===== config.mk =====
export PLATFORM = ihp-sg13g2
export DESIGN_NAME = seq_mul_responder_flat
export DESIGN_NICKNAME = d
export VERILOG_FILES = /design/src/rtl/seq_mul_responder_if.sv /design/src/rtl/seq_mul_responder.sv /design/src/flat_wrapper.sv
export SDC_FILE = /design/constraint.sdc
export NUM_CORES = 1
export LEC_CHECK = 0
export ABC_CLOCK_PERIOD_IN_PS = 2900
export BUFFER_PORTS_ARGS = -buffer_cell sg13g2_buf_2
export CAP_MARGIN = 20
export CORE_ASPECT_RATIO = 0.9
export CORE_MARGIN = 25
export CORE_UTILIZATION = 35
export DETAILED_ROUTE_END_ITERATION = 10
export PLACE_DENSITY_LB_ADDON = 0.3
export SYNTH_ARGS = -nofsm -noshare
export SYNTH_HDL_FRONTEND = slang
export SYNTH_SLANG_ARGS = --single-unit

===== constraint.sdc =====
create_clock -name clk -period 2.9 [get_ports clk]
set_input_delay 0.58 -clock clk [delete_from_list [all_inputs] [get_ports clk]]
set_output_delay 0.58 -clock clk [all_outputs]
set_load 0.005 [all_outputs]

===== src/rtl/seq_mul_responder_if.sv =====
// seq_mul_responder_if: request/acknowledge bundle between an iterative
// controller (master) and the shift-add multiplier (slave).
interface seq_mul_responder_if #(
   parameter int WIDTH = 16
);
   logic             req;
   logic [WIDTH-1:0] a;
   logic [WIDTH-1:0] b;
   logic             busy;
   logic             ack;
   logic [WIDTH-1:0] res;
   logic             ovf;

   modport master (
      output req, a, b,
      input  busy, ack, res, ovf
   );

   modport slave (
      input  req, a, b,
      output busy, ack, res, ovf
   );
endinterface


===== src/rtl/seq_mul_responder.sv =====
// seq_mul_responder: fixed-latency radix-2 shift-add multiplier.
// Returns the truncated product, an overflow flag and a one-cycle ack.
module seq_mul_responder #(
   parameter int WIDTH = 16
) (
   input  logic                 clk,
   input  logic                 rst,
   seq_mul_responder_if.slave   bus
);
   localparam int CW = $clog2(WIDTH + 1);
   localparam int PW = 2 * WIDTH;
   localparam logic [CW-1:0] LAST = CW'(WIDTH - 1);

   typedef enum logic [1:0] {
      IDLE,
      RUN,
      DONE
   } state_t;

   state_t            state_q, state_d;
   logic [PW-1:0]     acc_q, acc_d;
   logic [PW-1:0]     mcand_q, mcand_d;
   logic [WIDTH-1:0]  mplier_q, mplier_d;
   logic [CW-1:0]     cnt_q, cnt_d;
   logic [WIDTH-1:0]  res_q, res_d;
   logic              ovf_q, ovf_d;
   logic [PW-1:0]     acc_sum;

   // Next state: capture operands in IDLE, iterate in RUN, pulse ack in DONE.
   always_comb begin
      state_d  = state_q;
      acc_d    = acc_q;
      mcand_d  = mcand_q;
      mplier_d = mplier_q;
      cnt_d    = cnt_q;
      res_d    = res_q;
      ovf_d    = ovf_q;
      acc_sum  = mplier_q[0] ? acc_q + mcand_q : acc_q;
      unique case (state_q)
         IDLE: begin
            if (bus.req) begin
               mcand_d  = {{WIDTH{1'b0}}, bus.a};
               mplier_d = bus.b;
               acc_d    = '0;
               cnt_d    = '0;
               state_d  = RUN;
            end
         end
         RUN: begin
            acc_d    = acc_sum;
            mcand_d  = mcand_q << 1;
            mplier_d = mplier_q >> 1;
            cnt_d    = cnt_q + CW'(1);
            if (cnt_q == LAST) begin
               res_d   = acc_sum[WIDTH-1:0];
               ovf_d   = |acc_sum[PW-1:WIDTH];
               state_d = DONE;
            end
         end
         DONE: begin
            state_d = IDLE;
         end
         default: begin
            state_d = IDLE;
         end
      endcase
   end

   // State and datapath registers; reset aborts any operation in flight.
   always_ff @(posedge clk or posedge rst) begin
      if (rst) begin
         state_q  <= IDLE;
         acc_q    <= '0;
         mcand_q  <= '0;
         mplier_q <= '0;
         cnt_q    <= '0;
         res_q    <= '0;
         ovf_q    <= 1'b0;
      end else begin
         state_q  <= state_d;
         acc_q    <= acc_d;
         mcand_q  <= mcand_d;
         mplier_q <= mplier_d;
         cnt_q    <= cnt_d;
         res_q    <= res_d;
         ovf_q    <= ovf_d;
      end
   end

   assign bus.busy = (state_q != IDLE);
   assign bus.ack  = (state_q == DONE);
   assign bus.res  = res_q;
   assign bus.ovf  = ovf_q;
endmodule

===== src/flat_wrapper.sv =====
// flat-port wrapper written by rule: the top's interface ports become plain ports
module seq_mul_responder_flat 
#(
   parameter int WIDTH = 16
)
  (clk, rst, bus_req, bus_a, bus_b, bus_busy, bus_ack, bus_res, bus_ovf);
  seq_mul_responder_if #(.WIDTH(WIDTH)) bus_i ();
  input  logic clk;
  input  logic rst;
  input wire logic [$bits(bus_i.req)-1:0] bus_req;
  input wire logic [$bits(bus_i.a)-1:0] bus_a;
  input wire logic [$bits(bus_i.b)-1:0] bus_b;
  output wire logic [$bits(bus_i.busy)-1:0] bus_busy;
  output wire logic [$bits(bus_i.ack)-1:0] bus_ack;
  output wire logic [$bits(bus_i.res)-1:0] bus_res;
  output wire logic [$bits(bus_i.ovf)-1:0] bus_ovf;
  assign bus_i.req = bus_req;
  assign bus_i.a = bus_a;
  assign bus_i.b = bus_b;
  assign bus_busy = bus_i.busy;
  assign bus_ack = bus_i.ack;
  assign bus_res = bus_i.res;
  assign bus_ovf = bus_i.ovf;
  seq_mul_responder #(.WIDTH(WIDTH)) u_core (.clk(clk), .rst(rst), .bus(bus_i));
endmodule

==> impl_metrics.py, run 1 <==
metrics = {
    "grt": {
        "use_metal2_pct": 13.94,
        "grt_pass1_vias": 6889,
        "antenna_found_initial": 0,
        "gr-total-overflow": 0,
        "busiest_layer": "Metal2",
        "grt_max_degree": 17,
        "track_usage_pct": 6.010,
        "use_metal4_pct": 0,
        "grt_pass1_wl_mm": 42.90,
        "metal3_usage_pct": 10.44,
    },
    "logic_synthesis": {
        "syn-cell-area_sq_mm": 0.01321,
        "synth-seq-cells": 104,
        "synth-seq-area-share_pct": 38.58,
        "avgSynthCellArea_sq_um": 13.45,
        "synthFlopType": "dfrbpq_1",
        "syn-num-nets": 1017,
        "synthCells": 982,
        "synth.distinct_cells": 33,
        "yosys_warnings": 1,
    },
    "placement": {
        "place_area_sq_mm": 0.01358,
        "dpl_worst_slack_ns": 0.2220,
        "routabilityCongestion": 0.5014,
        "io_buffers": 53,
        "place_hpwl_mm": 20.80,
    },
    "detailed_routing": {
        "wl_per_cell_um": 25.09,
        "ant_nets": 0,
        "wirelength_mm": 26.67,
        "viasPerCell": 6.369,
        "dr.pass1.iters": 5,
        "drc": 0,
        "vias": 6770,
        "drt_iter0_drc": 381,
    },
    "floorplan": {
        "core-area_sq_mm": 0.03701,
        "tap_cells": 0,
        "die_y_um": 234.3,
        "dieArea_sq_mm": 0.05969,
        "top_level_ports": 54,
        "fp.dieW_um": 254.8,
        "initial_core_util_pct": 35.68,
        "rows": 48,
    },
    "timing": {
        "finalSetupViolations": 0,
        "holdWs_ns": 0.2817,
        "totalNegativeSetupSlack_ns": 0,
        "period_share_pct": 90.89,
        "fin_skew_ns": 0.004151,
        "fin_ws_ns": 0.2642,
        "finalCriticalPeriod_ns": 2.636,
        "hold_violations": 0,
        "drv_fanout": 1,
        "rsz0062_at_grt": "false",
        "worst_pin_slew_ns": 0.4184,
        "drv_slew": 0,
        "relSlewSlack_pct": 83.31,
        "clock.fmax_ghz": 0.3794,
    },
    "outcome": {
        "failed_checks": "fanout limit",
        "status": "finished with violations",
    },
    "cells_and_area": {
        "nets": 1092,
        "fillers": 2404,
        "mostFrequentLayoutCells": "nand2_1, o21ai_1, dfrbpq_1",
        "area_growth_pct": 9.232,
        "layout_commonest_cell": "nand2_1",
        "diodes": 0,
        "drive_gt1_share_pct": 7.808,
        "final_cell_area_sq_mm": 0.01443,
    },
    "clock_network": {
        "cts_resized": 0,
        "htreeDepth": 4,
        "ctsHoldBuffers": 0,
        "clockRootBuffer": "buf_8",
        "cts_inserted_buffers": 17,
        "cts.reportedPaths.clkPinSlew_ns": 0.03,
        "cts_tree": "done",
        "cts_num_sinks": 104,
        "clk_path_buf_depth": 2,
        "cts_setup_buffers": 0,
        "clk_latency_ns": 0.31,
    },
    "setup_path": {
        "critPathKind": "flop to flop",
        "cp_max_fo": 6,
        "cp.required_ns": 3.09,
        "arrival_ns": 2.82,
        "startpoint_type": "flop",
        "end_kind": "flop",
    },
    "run": {
        "cap_violations": 0,
    },
    "worst_hold_path": {
        "min_path_type": "flop to flop",
    },
    "power": {
        "powerDensity_mw_per_mm2": 493.1,
        "peakVddDrop_mv": 15.67,
        "leakagePower_nw": 1471,
    },
}
[routing by layer]
layer	wire (um)	vias to the layer above
Metal1	-	3585
Metal2	13330	3096
Metal3	12800	89
Metal4	537	0
Metal5	0	-
[layout make-up]
| class | count | area (sq um) | area share (%) |
|---|---|---|---|
| clock buffers | 17 | 749.3 | 5.194 |
| clock inverters | 8 | 43.55 | 0.3018 |
| inverters | 60 | 326.6 | 2.264 |
| multi-input cells | 714 | 6929 | 48.03 |
| flip-flops and latches | 104 | 5095 | 35.32 |
| repair buffers | 160 | 1283 | 8.892 |
[final timing paths]
path,depth (start not counted),to,startpoint,slack (ns)
worst max-delay path,15,u_core.bus.ovf$_DFFE_PP0P_,u_core.mcand_q[0]$_DFFE_PP0P_,0.26
worst min-delay path,2,u_core.mplier_q[10]$_DFFE_PP0P_,u_core.mplier_q[10]$_DFFE_PP0P_,0.28
worst max register to register,15,u_core.bus.ovf$_DFFE_PP0P_,u_core.mcand_q[0]$_DFFE_PP0P_,0.26
worst min register to register,2,u_core.mplier_q[10]$_DFFE_PP0P_,u_core.mplier_q[10]$_DFFE_PP0P_,0.28
max in group asynchronous,5,u_core.acc_q[8]$_DFFE_PP0P_,rst,1.61
min in group asynchronous,2,u_core.mplier_q[6]$_DFFE_PP0P_,rst,0.63
[Yosys cell counts, types with 3 or more instances]
| cell | n | area (sq um) |
|---|---|---|
| and2_1 | 37 | 335.7 |
| nand2_1 | 121 | 878.2 |
| and4_1 | 6 | 87.09 |
| xor2_1 | 14 | 203.2 |
| and3_1 | 7 | 88.91 |
| nor2_1 | 82 | 595.1 |
| nand3_1 | 22 | 199.6 |
| nand2b_1 | 9 | 81.65 |
| buf_2 | 13 | 117.9 |
| mux2_1 | 12 | 217.7 |
| or2_1 | 8 | 72.58 |
| nor4_1 | 18 | 196.0 |
| buf_8 | 3 | 70.76 |
| buf_4 | 4 | 58.06 |
| o21ai_1 | 109 | 988.8 |
| dfrbpq_1 | 104 | 5095 |
| nor2b_1 | 3 | 27.22 |
| a21oi_1 | 87 | 789.3 |
| inv_1 | 60 | 326.6 |
| xnor2_1 | 31 | 450.0 |
| a221oi_1 | 12 | 174.2 |
| nand3b_1 | 12 | 152.4 |
| nor3_1 | 28 | 254.0 |
| buf_1 | 84 | 609.6 |
| nand4_1 | 19 | 206.8 |
| a22oi_1 | 37 | 401.4 |
| or3_1 | 4 | 50.80 |
| a21o_1 | 27 | 342.9 |
[registers in the layout, summed over array words and instances, names as in the netlist]
signal / flops
u_core.acc_q: 32
u_core.bus.ovf: 1
u_core.bus.res: 16
u_core.cnt_q: 5
u_core.mcand_q: 32
u_core.mplier_q: 16
u_core.state_q: 2
[metrics by stage]
| step | instances | power (mW) | utilization (%) |
|---|---|---|---|
| after floorplan | 982 | 5.170 | - |
| after global placement | 1031 | 5.812 | 36.70 |
| after detailed placement | 1031 | 5.830 | 36.70 |
| after CTS | 1056 | 7.135 | 38.84 |
| after global routing | 1063 | 7.611 | 38.98 |
| final | 1063 | 7.113 | 38.98 |
[worst max-delay path, stage by stage (launching register included)]
cell      delay (ns)
dfrbpq_1        0.24
a22oi_1         0.11
nor4_1          0.22
nor3_1          0.12
o21ai_1         0.20
nand4_1         0.33
buf_1           0.14
buf_1           0.07
a21o_1          0.15
a21oi_2         0.12
nor4_1          0.09
nor3_2          0.18
mux2_1          0.21
xnor2_1         0.13
nor4_2          0.15
nor2_1          0.05
[power breakdown]
group | internal, mW | switching (mW) | total (mW)
clock | 0.835 | 0.449 | 1.29
combinational | 1.11 | 1.56 | 2.67
sequential | 2.78 | 0.381 | 3.16
[cells by family (layout without fill, tap and decap cells)]
family	after synthesis	after routing	share of synthesized area, %
AO/OA/AOI/OAI	274	274	20.64
XOR/XNOR	45	45	4.946
buffers and inverters	164	245	8.958
flip-flops	104	104	38.58
multiplexers	12	12	1.649
AND/OR/NAND/NOR	383	383	25.23
(Power assumes the default switching activity.)
==> run 2, diff against run 1 <==
BUFFER_PORTS_ARGS = -buffer_cell sg13g2_buf_4   (was -buffer_cell sg13g2_buf_2)
CORE_ASPECT_RATIO = 0.8   (was 0.9)
==> impl_metrics.py, run 2 (same netlist as run 1, synthesis figures left out) <==
metrics = {
    "setup_path": {
        "reg2reg_slack_ns": 0.28,
        "rr_startpoint": "u_core.mcand_q[1]$_DFFE_PP0P_",
        "r2r_end": "u_core.bus.ovf$_DFFE_PP0P_",
        "end_kind": "flop",
        "startpoint_type": "flop",
        "arrival_ns": 2.80,
        "cp_max_fo": 5,
        "critPathKind": "flop to flop",
        "cp.required_ns": 3.08,
        "reg2regPathDepth": 13,
    },
    "cells_and_area": {
        "drive_gt1_share_pct": 7.845,
        "area_growth_pct": 11.22,
        "mostFrequentLayoutCells": "nand2_1, o21ai_1, dfrbpq_1",
        "layout_commonest_cell": "nand2_1",
        "nets": 1087,
        "diodes": 0,
        "reg_top3": "u_core.acc_q (32), u_core.mcand_q (32)",
    },
    "detailed_routing": {
        "wl_per_cell_um": 25.85,
        "wirelength_mm": 27.35,
        "vias": 6812,
        "dr.pass1.iters": 5,
        "drc": 0,
        "drt_iter0_drc": 357,
        "viasPerCell": 6.439,
        "ant_nets": 0,
    },
    "clock_network": {
        "htreeDepth": 4,
        "cts_inserted_buffers": 17,
        "clockRootBuffer": "buf_8",
        "cts_num_sinks": 104,
        "cts_resized": 0,
        "clk_path_buf_depth": 2,
        "clk_latency_ns": 0.30,
        "ctsHoldBuffers": 0,
        "cts_tree": "done",
        "cts.reportedPaths.clkPinSlew_ns": 0.03,
    },
    "timing": {
        "period_share_pct": 90.33,
        "hold_violations": 0,
        "worst_pin_slew_ns": 0.5995,
        "clock.fmax_ghz": 0.3817,
        "rsz0062_at_grt": "false",
        "drv_fanout": 1,
        "totalNegativeSetupSlack_ns": 0,
        "finalCriticalPeriod_ns": 2.620,
        "finalSetupViolations": 0,
        "fin_skew_ns": 0.003732,
        "relSlewSlack_pct": 76.09,
        "fin_ws_ns": 0.2804,
        "drv_slew": 0,
    },
    "grt": {
        "gr-total-overflow": 0,
        "grt_pass1_wl_mm": 44.42,
        "antenna_found_initial": 0,
        "grt_pass1_vias": 7090,
        "track_usage_pct": 6.127,
        "grt_max_degree": 17,
    },
    "floorplan": {
        "core-area_sq_mm": 0.03682,
        "tap_cells": 0,
        "fp.dieW_um": 267.2,
        "dieArea_sq_mm": 0.05978,
        "top_level_ports": 54,
        "initial_core_util_pct": 35.87,
        "rows": 45,
        "die_y_um": 223.7,
    },
    "placement": {
        "place_hpwl_mm": 21.38,
        "io_buffers": 53,
        "dpl_worst_slack_ns": 0.2640,
        "routabilityCongestion": 0.4864,
    },
    "power": {
        "peakVddDrop_mv": 4.658,
        "leakagePower_nw": 1448,
        "powerDensity_mw_per_mm2": 491.1,
    },
    "worst_hold_path": {
        "hold_end": "u_core.mplier_q[4]$_DFFE_PP0P_",
        "min_path_type": "flop to flop",
        "min_from": "u_core.mplier_q[4]$_DFFE_PP0P_",
        "worstHoldPathCells": 2,
    },
    "outcome": {
        "status": "finished with violations",
        "failed_checks": "fanout limit",
    },
    "run": {
        "cap_violations": 0,
    },
}
==> run 2: what timing repair did <==
action / CTS / global route
setup buffers: 0 / 4
endpoints found under the hold margin: 0 / 0
endpoints found under the setup margin: 0 / 1
==> run 2: worst max path at each step <==
| stage | depth (start not counted) | start | slack [ns] | to |
|---|---|---|---|---|
| after floorplan | 1 | rst | 0.32 | u_core.acc_q[0]$_DFFE_PP0P_ |
| after CTS | 13 | u_core.mcand_q[1]$_DFFE_PP0P_ | 0.24 | u_core.bus.ovf$_DFFE_PP0P_ |
| after global placement | 13 | u_core.acc_q[21]$_DFFE_PP0P_ | 0.38 | u_core.bus.ovf$_DFFE_PP0P_ |
| after detailed placement | 13 | u_core.mcand_q[1]$_DFFE_PP0P_ | 0.26 | u_core.bus.ovf$_DFFE_PP0P_ |
| final | 13 | u_core.mcand_q[1]$_DFFE_PP0P_ | 0.28 | u_core.bus.ovf$_DFFE_PP0P_ |
| after global routing | 13 | u_core.mcand_q[1]$_DFFE_PP0P_ | 0.01 | u_core.bus.ovf$_DFFE_PP0P_ |
==> run 2: cell type report <==
class | count | area (sq um)
multi-input cells | 714 | 6929
repair buffers | 155 | 1546
flip-flops and latches | 104 | 5095
clock buffers | 17 | 749.3
fillers | 2373 | 22130
clock inverters | 8 | 43.55
inverters | 60 | 326.6
==> run 2: power by group <==
| part | internal [mW] | switching, mW |
|---|---|---|
| Combinational | 1.17 | 1.61 |
| Sequential | 2.78 | 0.381 |
| Clock | 0.834 | 0.443 |
| Total | 4.78 | 2.43 |
==> run 2: metrics by stage <==
step           util [%]  total power, mW  hold slack [ns]  instance area, sq um  std cells
3_5_place_dp      37.66            5.933           0.2751                 13870       1029
4_1_cts           39.81            7.248           0.2835                 14660       1054
6_report          39.89            7.214           0.2813                 14690       1058
3_3_place_gp      37.66            5.905           0.2697                 13870       1029
2_1_floorplan         -            5.170           0.2616                 13210        982
5_1_grt           39.89            7.733           0.2988                 14690       1058
==> run 2: layer usage <==
metal | up-vias | routed length (um) | global-route usage [%]
Metal5 | - | 42 | 0
Metal4 | 5 | 636 | 0.04973
Metal3 | 112 | 14190 | 11.56
Metal2 | 3125 | 12490 | 12.98
Metal1 | 3570 | - | -
==> run 2: worst max-delay path: stages (launching register included) <==
cell and delay (ns):
dfrbpq_1 0.23, a22oi_1 0.12, nor4_1 0.23, nor3_1 0.13, o21ai_1 0.20, nand4_1 0.32
nand3_1 0.18, nand4_1 0.25, a22oi_1 0.17, nand4_1 0.14, nor4_1 0.17, nand4_1 0.17
nor4_2 0.15, nor2_1 0.05
